[src/rtl/maze_port_arbiter.sv]
// Two-client round-robin arbiter in front of a 1-bit-per-cell maze memory.
// Write: ack one cycle after selection. Read: strobe after one, ack+rdata after two.
// Clients hold req until ack; at most one transaction is in flight.
module maze_port_arbiter #(
    parameter int N_CLI = 2
) (
    input  logic       clk,
    input  logic       rst,
    input  logic       c0_req,
    input  logic       c1_req,
    input  logic       c0_we,
    input  logic       c1_we,
    input  logic [5:0] c0_row,
    input  logic [5:0] c0_col,
    input  logic [5:0] c1_row,
    input  logic [5:0] c1_col,
    input  logic       c0_done,
    input  logic       c1_done,
    output logic       c0_ack,
    output logic       c1_ack,
    output logic       c0_rdata,
    output logic       c1_rdata,
    output logic [5:0] row,
    output logic [5:0] col,
    output logic       maze_oe,
    output logic       maze_we,
    input  logic       maze_in,
    output logic       busy
);
    localparam int OW = $clog2(N_CLI);

    localparam logic [1:0] IDLE  = 2'd0;
    localparam logic [1:0] ISSUE = 2'd1;
    localparam logic [1:0] RDATA = 2'd2;

    logic [1:0]    state;
    logic [OW-1:0] owner;
    logic [OW-1:0] last;
    logic [OW-1:0] win;
    logic          we_q;
    logic [5:0]    row_q;
    logic [5:0]    col_q;
    logic [1:0]    rd_q;
    logic          elig0;
    logic          elig1;
    logic          in_issue;
    logic          in_rdata;
    logic          finish;

    assign elig0 = c0_req & ~c0_done;
    assign elig1 = c1_req & ~c1_done;
    // On a tie the client not served last wins; otherwise the lone eligible one.
    assign win   = (elig0 & elig1) ? ~last : OW'(elig1);

    always_ff @(posedge clk) begin
        if (rst) begin
            state <= IDLE;
            owner <= '0;
            last  <= OW'(1);
            we_q  <= 1'b0;
            row_q <= '0;
            col_q <= '0;
            rd_q  <= '0;
        end else begin
            case (state)
                IDLE: begin
                    if (elig0 | elig1) begin
                        owner <= win;
                        last  <= win;
                        we_q  <= (win == '0) ? c0_we  : c1_we;
                        row_q <= (win == '0) ? c0_row : c1_row;
                        col_q <= (win == '0) ? c0_col : c1_col;
                        state <= ISSUE;
                    end
                end
                ISSUE:   state <= we_q ? IDLE : RDATA;
                RDATA: begin
                    rd_q[owner] <= maze_in;
                    state       <= IDLE;
                end
                default: state <= IDLE;
            endcase
        end
    end

    // Strobes, acks and the live rdata path are squashed while rst is high so
    // a transaction interrupted by reset produces nothing.
    assign in_issue = (state == ISSUE) & ~rst;
    assign in_rdata = (state == RDATA) & ~rst;
    assign finish   = (in_issue & we_q) | in_rdata;

    assign maze_we  = in_issue & we_q;
    assign maze_oe  = in_issue & ~we_q;
    assign c0_ack   = finish & (owner == '0);
    assign c1_ack   = finish & (owner != '0);
    assign c0_rdata = rst ? 1'b0 : ((in_rdata & (owner == '0)) ? maze_in : rd_q[0]);
    assign c1_rdata = rst ? 1'b0 : ((in_rdata & (owner != '0)) ? maze_in : rd_q[1]);
    assign row      = row_q;
    assign col      = col_q;
    assign busy     = (state != IDLE);
endmodule

[config.mk]
export PLATFORM = ihp-sg13g2
export DESIGN_NAME = maze_port_arbiter
export DESIGN_NICKNAME = d
export VERILOG_FILES = /design/src/rtl/maze_port_arbiter.sv
export SDC_FILE = /design/constraint.sdc
export NUM_CORES = 1
export LEC_CHECK = 0
export BUFFER_PORTS_ARGS = -buffer_cell sg13g2_buf_2
export CAP_MARGIN = 20
export CORE_UTILIZATION = 35
export DETAILED_ROUTE_END_ITERATION = 8
export GPL_ROUTABILITY_DRIVEN = 0
export GPL_TIMING_DRIVEN = 0
export SYNTH_ARGS = -nofsm -noshare
export SYNTH_HDL_FRONTEND = slang
export SYNTH_SLANG_ARGS = --single-unit
[constraint.sdc]
create_clock -name clk -period 0.81 [get_ports clk]
set_input_delay 0.162 -clock clk [delete_from_list [all_inputs] [get_ports clk]]
set_output_delay 0.162 -clock clk [all_outputs]
set_load 0.01 [all_outputs]
Yosys cells after proc, flatten, opt, wreduce, memory -nomap -nowiden
Cells that the tools add are included.
W data, S select, Z words.
{"block": "word_totals", "wordCells": 49, "out_inout_bits": 19, "regBits": 19}
{"block": "op_classes", "reduce_logical": 4, "eq_ne": 3, "magnitude_cmp": 2, "mux": 14, "n_bitwise": 19}
{"op": "$mux W6", "count": 2}
{"op": "$and A1 B1 Y1", "count": 11}
{"op": "$mux W1", "count": 7}
{"op": "$not A1 Y1", "count": 6}
{"op": "$mux W2", "count": 2}
{"op": "$pmux W2 S2", "count": 1}
{"op": "$bwmux W2", "count": 1}
{"op": "$eq A2 B1 Y1 const B", "count": 1}
{"op": "$eq A2 B2 Y1 const B", "count": 1}
{"op": "$logic_not A2 Y1", "count": 1}
{"op": "$lt A1 B2 Y1 const B", "count": 1}
{"op": "$ne A2 B2 Y1 const B", "count": 1}
{"op": "$or A1 B1 Y1", "count": 2}
{"op": "$reduce_and A2 Y1", "count": 1}
{"op": "$reduce_bool A2 Y1", "count": 1}
{"op": "$demux W1 S1", "count": 1}
{"op": "$ge A1 B1 Y1 const B", "count": 1}
{"op": "$logic_and A1 B1 Y1", "count": 1}

Depth between registers and ports, before layout
Gate-level depths: netlist of the first run.
{"block": "depth", "word_depth": 5, "mapped_depth": 6}

Worst setup path after synthesis of the first run
OpenSTA, ideal clock, no wires.
{"block": "synth_timing", "kind": "reg-to-reg", "start": "register state[1]", "end": "register col_q[2], in the netlist col[2]", "stages_incl_launch_ff": 7, "setup_ns": 0.126, "t_arrival_ns": 0.749, "slack_ns": -0.065, "period_less_slack_ns": 0.875, "required_time_ns": 0.684, "cell_sequence": "dfrbpq_1 or2_1 a21o_1 buf_4 buf_4 a221oi_1 nor3_1"}
{"block": "synth_via", "elab_chain_cells": 2}
{"item": "start: declaration", "line": "36", "rtl": "logic [1:0] state;"}
{"item": "start signal: assignment", "line": "76", "rtl": "ISSUE: state <= we_q ? IDLE : RDATA;"}
{"item": "$logic_not A2 Y1", "line": "65", "rtl": "case (state)"}
{"item": "$reduce_and A2 Y1 (no source line)"}
{"item": "end signal: assignment", "line": "72", "rtl": "col_q <= (win == '0) ? c0_col : c1_col;"}
{"item": "end: declaration", "line": "42", "rtl": "logic [5:0] col_q;"}
No other way between the ends.
A chain may end at the register's enable or synchronous reset.

Worst setup path after layout of the first run
{"block": "layout_timing", "start": "register state[1]", "end": "output port c0_ack"}
{"block": "layout_via", "elab_chain_cells": 5, "word_cells_on_any_way": 7}
{"item": "$eq A2 B1 Y1", "line": "88", "rtl": "assign in_issue = (state == ISSUE) & ~rst;"}
{"item": "$and A1 B1 Y1", "line": "88"}
{"item": "$and A1 B1 Y1", "line": "90", "rtl": "assign finish = (in_issue & we_q) | in_rdata;"}
{"item": "$or A1 B1 Y1 *", "line": "90"}
{"item": "$and A1 B1 Y1 *", "line": "94", "rtl": "assign c0_ack = finish & (owner == '0);"}
{"item": "end: declaration", "line": "19", "rtl": "output logic c0_ack,"}
Every way passes the cells marked *; elsewhere a longest branch is shown, timed or not.

==> results of run 1 <==
-- final cells by class --
class                   count  area [sq um]
plain buffers               9           156
clock buffers               5          72.6
flip-flops and latches     19           936
repair buffers             77           867
tie cells                  19           138
inverters                   1          5.44
clock inverters             1          5.44
multi-input cells          84           922
fillers                   266          1830
-- power breakdown --
part / internal, W / switching (W)
clock: 0.000230 / 0.000203
combinational: 0.000301 / 0.000218
sequential: 0.00136 / 0.0000296
-- cell families (layout without fill, tap and decap cells) --
kind of cell / after synthesis / count (layout) / synth area share (%)
AO/OA/AOI/OAI: 21 / 21 / 14.4
buffers and inverters: 11 / 93 / 5.71
flip-flops: 19 / 19 / 49.6
AND/OR/NAND/NOR: 62 / 62 / 28.9
other: 1 / 19 / 0.387
multiplexers: 1 / 1 / 0.967
-- synth_stat cells --
cell type  number
dfrbpq_1       19
nor2b_1         4
nor3_1         16
nor2b_2         1
a21oi_2         1
nand3b_1        2
nand2_1         3
a21o_1          1
a21oi_1         4
o21ai_1         2
nand2b_1        5
nor2_1         15
a221oi_1       13
buf_4           3
inv_1           1
or2_1           1
mux2_1          1
buf_1           3
nand2_2         1
buf_2           4
and2_1         14
tiehi           1
-- path summary, 6_finish.rpt --
| path | start | cells past startpoint | endpoint |
|---|---|---|---|
| hold reg to reg | col[0] | 2 | col[0] |
| setup / recovery | state[1] | 5 | c0_ack |
| setup reg to reg | state[1] | 7 | we_q |
| hold / removal | maze_in | 3 | rd_q[0] |
-- metal layers --
metal   track usage (%)  vias up  routed length, microns
Metal4                0        0                     163
Metal3             9.73       23                    2260
Metal5                0        -                       0
Metal1                -      605                       -
Metal2             16.1      492                    2730
-- worst max-delay path, cell delays in order (launching register included) --
cell and delay, ns:
dfrbpq_2 0.20, nand2b_1 0.10, o21ai_1 0.10, nor2b_2 0.13, nor2b_2 0.12, buf_2 0.09
-- metrics by stage --
step	cell area [sq um]	std cells	util, %	setup WS, ns
2_1_floorplan	2020	133	-	-0.0460
3_3_place_gp	2480	183	50.3	-0.159
3_5_place_dp	2530	190	51.3	-0.343
4_1_cts	2940	211	59.7	-0.267
5_1_grt	3100	215	62.9	-0.347
6_report	3100	215	62.9	-0.278
-- state kept, by name, indices dropped and copies added, names as in the netlist --
name	count
we_q	1
rd_q	2
state	2
owner	1
col	6
row	6
last	1
-- cell usage in the layout (no fill, tap or decap) --
master / synthesis / layout
a21oi_1: 4 / 4
nor2_2: 0 / 7
a21o_1: 1 / 1
nor3_1: 16 / 9
buf_16: 0 / 4
o21ai_1: 2 / 2
buf_1: 3 / 13
a221oi_1: 13 / 13
buf_4: 3 / 6
nand2b_1: 5 / 5
tiehi: 1 / 19
nand2_2: 1 / 1
and2_1: 14 / 14
nand3b_1: 2 / 2
dfrbpq_1: 19 / 16
nor3_2: 0 / 7
buf_8: 0 / 8
nand2_1: 3 / 3
nor2b_2: 1 / 5
inv_1: 1 / 2
buf_2: 4 / 60
a21oi_2: 1 / 1
dfrbpq_2: 0 / 3
mux2_1: 1 / 1
nor2_1: 15 / 8
or2_1: 1 / 1
-- timing repair --
action                                  4_1_cts  5_1_grt
gates resized for setup                      33       24
endpoints found under the setup margin       22       25
pin swaps                                    14       13
endpoints found under the hold margin         0        0
setup buffers                                15        9
==> results.ini, run 1 <==
[outcome]
status=finished, violations left
violations=setup timing

[timing]
rsz0062_at_grt=yes
max-slew-margin-rel_pct=91.3
fin_crit_ns=1.09
worst_hold_slack_ns=0.172
fin_setup_tns_ns=-3.65
maxSlewViolCount=0
finClkSkew_ns=0.00343
drv_fanout=0
timing.fmax_mhz=919
setup-violations-final=23
worst_pin_slew_ns=0.217
setup_ws_ns=-0.278
hold_viol=0
post-route-period-util_pct=134

[floorplan]
taps=0
chipWidth_microns=108
core-area_sq_mm=0.00493
fp.dieH_microns=108
dieArea_sq_mm=0.0117
start_util_pct=38.0
num_io_pins=52
rows=18

[clocking]
clockBufferDepth=2
cts_sinks=19
root_buffer=buf_4
clk_pin_slew_ns=0.04
hold_buffers=0
htreeDepth=2
cts_tree=built
cts_buffers=5
clk_latency_ns=0.19

[route]
drc_errors=0
detail-route-antenna-nets=0
drtPass1Iterations=4
wl_mm=5.15
drt_iter0_markers=64
num_vias=1120
vias_per_cell=5.21
wire_per_inst_microns=24.0

[logic_synthesis]
syn_avg_cell_area_sq_um=16.3
ys_types=22
syn_area_sq_mm=0.00188
synth_area_leaders=dfrbpq_1 50%, a221oi_1 10%, nor3_1 7.7%
yosys.area.top_type=dfrbpq_1
yosysTopAreaCellShare_pct=49.6
ys_warn_count=1
synthCells=115
yosys_register_bits=19
ys_seq_area_share_pct=49.6

[placement]
portBuffers=50
dp_hpwl_mm=3.89

[global_routing]
grt_pass1_wl_mm=8.07
grt.overflow.total=0
antenna_found_initial=0
grt.total_usage_pct=6.25
first_global_vias=1245
grt_max_degree=9

[critical_path]
critPathLaunchType=flop
path_class=flop to primary output
crit_path_max_fanout=4
worstPathRequired_ns=0.65
worstPathArrival_ns=0.93
rrSetupSlack_ns=-0.20
endpoint_kind=primary output

[layout]
fin_nets=249
n_antenna_cell=0
area_growth_pct=65.4
drive_gt1_share_pct=47.4

[run]
max-cap-violations=0

[pwr]
p_leak_nw=137
power.density_mw_per_mm2=755
power_w=0.00234
ir_drop_v=0.00949

[min_path]
hold_class=input pin to flop

Power figures use the tool's default switching activity.
==> run 2, diff against run 1 <==
RECOVER_POWER = 25   (was not set)
==> results.ini, run 2 (synthesis gave the netlist of run 1 again) <==
[critical_path]
path_buf_inv=1  ; unchanged
r2r_start=state[1]
path_depth=5  ; unchanged
critPathTopFamily=simple AND/OR/NAND/NOR gates
worstPathRequired_ns=0.65  ; about the same
worstPathArrival_ns=0.92  ; about the same
critPathMostFrequentCell=nor2b_2
rr_worst_depth=7  ; unchanged
crit_start=state[1]
rrSetupSlack_ns=-0.20  ; about the same
endpoint_kind=primary output
r2r_end=we_q
slowest_stage=dfrbpq_2
path_class=flop to primary output
crit_path_max_fanout=4  ; unchanged
critPathMaxStageDelay_ns=0.20  ; about the same
critPathLaunchType=flop
critPathCapture=c0_ack
worstPathCellList=nand2b_1 > o21ai_1 > nor2b_2 > nor2b_2 > buf_2

[timing]
rsz0062_at_grt=yes
max-slew-margin-rel_pct=91.3  ; unchanged
post-route-period-util_pct=134  ; -0.16 points
setup_ws_ns=-0.276  ; +0.00126 ns
fin_setup_tns_ns=-3.67  ; -0.0176 ns
maxSlewViolCount=0  ; unchanged
worst_pin_slew_ns=0.217  ; unchanged
worst_hold_slack_ns=0.173  ; +0.0000270 ns
hold_viol=0  ; unchanged
fin_crit_ns=1.09  ; -0.00126 ns
drv_fanout=0  ; unchanged
timing.fmax_mhz=921  ; +0.12%
setup-violations-final=23  ; unchanged
finClkSkew_ns=0.00341  ; -0.0000156 ns

[global_routing]
first_global_vias=1245  ; unchanged
grt.total_usage_pct=6.25  ; unchanged
grt_pass1_wl_mm=8.07  ; unchanged
grt.overflow.total=0  ; unchanged
grt_max_degree=9  ; unchanged
antenna_found_initial=0  ; unchanged

[pwr]
p_comb_share_pct=22.1  ; about the same
p_int_w=0.00189  ; -0.15%
power_switching_w=0.000451  ; about the same
p_leak_nw=138  ; +0.40%
power_frac_seq_pct=59.4  ; about the same
netSwitchingFraction_pct=19.3  ; +0.034 points
power_frac_clock_pct=18.5  ; about the same
power_w=0.00234  ; -0.11%
ir_drop_v=0.00882  ; -7.0%
power.density_mw_per_mm2=756  ; about the same

[layout]
fillCellCount=265  ; -0.38%
fin_nets=249  ; unchanged
final_common_cell=buf_2
drive_gt1_share_pct=46.0  ; -1.4 points
area_growth_pct=65.1
n_antenna_cell=0  ; unchanged
seq_area_sq_um=936  ; unchanged
multi_input_area_sq_um=922  ; unchanged
layout_common_cells=57 x buf_2, 19 x tiehi, 16 x buf_1, 16 x dfrbpq_1, 14 x and2_1

[clocking]
root_buffer=buf_4
clk_latency_ns=0.19  ; about the same
htreeDepth=2  ; unchanged
clockBufferDepth=2  ; unchanged
clk_pin_slew_ns=0.04  ; about the same
cts_buffers=5  ; unchanged
hold_buffers=0  ; unchanged
cts_tree=built
cts_sinks=19  ; unchanged

[run]
max-cap-violations=0  ; unchanged

[placement]
portBuffers=50  ; unchanged
dp_slack_ns=-0.343  ; unchanged
dp_hpwl_mm=3.89  ; unchanged

[floorplan]
rows=18  ; unchanged
chipWidth_microns=108  ; unchanged
taps=0  ; unchanged
num_io_pins=52  ; unchanged
fp.dieH_microns=108  ; unchanged
start_util_pct=38.0  ; unchanged
dieArea_sq_mm=0.0117  ; unchanged
core-area_sq_mm=0.00493  ; unchanged

[route]
drt_iter0_markers=64  ; unchanged
drtPass1Iterations=4  ; unchanged
drc_errors=0  ; unchanged
vias_per_cell=5.21  ; about the same
detail-route-antenna-nets=0  ; unchanged
num_vias=1121  ; +0.089%
wl_mm=5.16  ; about the same
wire_per_inst_microns=24.0  ; about the same

[outcome]
status=finished, violations left
violations=setup timing

[min_path]
hold_class=input pin to flop

[run 2: how the worst min path moves through the flow]
stage | start | endpoint | cells after the start
2_1_floorplan | we_q | state[1] | 1
3_3_place_gp | we_q | state[1] | 1
3_5_place_dp | col[3] | col[3] | 2
4_1_cts | maze_in | rd_q[0] | 3
5_1_grt | maze_in | rd_q[0] | 3
6_report | maze_in | rd_q[0] | 3
[run 2: timing repair]
item	4_1_cts	5_1_grt
pin swaps	14	13
endpoints found under the setup margin	22	25
cloned	0	0
setup buffers	15	9
resized for setup	33	24
[run 2: power by group through the flow]
stage / Combinational (W) / Sequential, W / Clock [W]
floorplan: 0.000175 / 0.00141 / 0
global placement: 0.000322 / 0.00140 / 0
detailed placement: 0.000340 / 0.00140 / 0
CTS: 0.000460 / 0.00139 / 0.000449
global route: 0.000559 / 0.00140 / 0.000490
finish: 0.000516 / 0.00139 / 0.000433
[run 2: cell type report]
| cell class | count | area share (%) |
|---|---|---|
| Multi-Input combinational cell | 84 | 29.8 |
| Sequential cell | 19 | 30.2 |
| Inverter | 1 | 0.176 |
| Timing Repair Buffer | 77 | 27.8 |
| Clock buffer | 5 | 2.34 |
| Clock inverter | 1 | 0.176 |
| Buffer | 9 | 5.04 |
| Tie cell | 19 | 4.45 |
[run 2: routing by layer]
metal	up-vias	wire length [microns]	track usage (%)
Metal5	-	0	0
Metal4	0	139	0
Metal3	24	2260	9.73
Metal2	492	2760	16.1
Metal1	605	-	-
[run 2: through the flow]
stage | util, % | instances | area, sq um
finish | 62.8 | 215 | 3100
global placement | 50.3 | 183 | 2480
detailed placement | 51.3 | 190 | 2530
floorplan | - | 133 | 2020
CTS | 59.7 | 211 | 2940
global route | 62.8 | 215 | 3100
[run 2: worst register-to-register path, stage delays in order, from the launching register on]
cell and delay (ns):
dfrbpq_2 0.20, or2_1 0.12, a21o_1 0.13, buf_8 0.09, buf_16 0.07, buf_16 0.07, a221oi_1 0.13, nor3_2 0.07
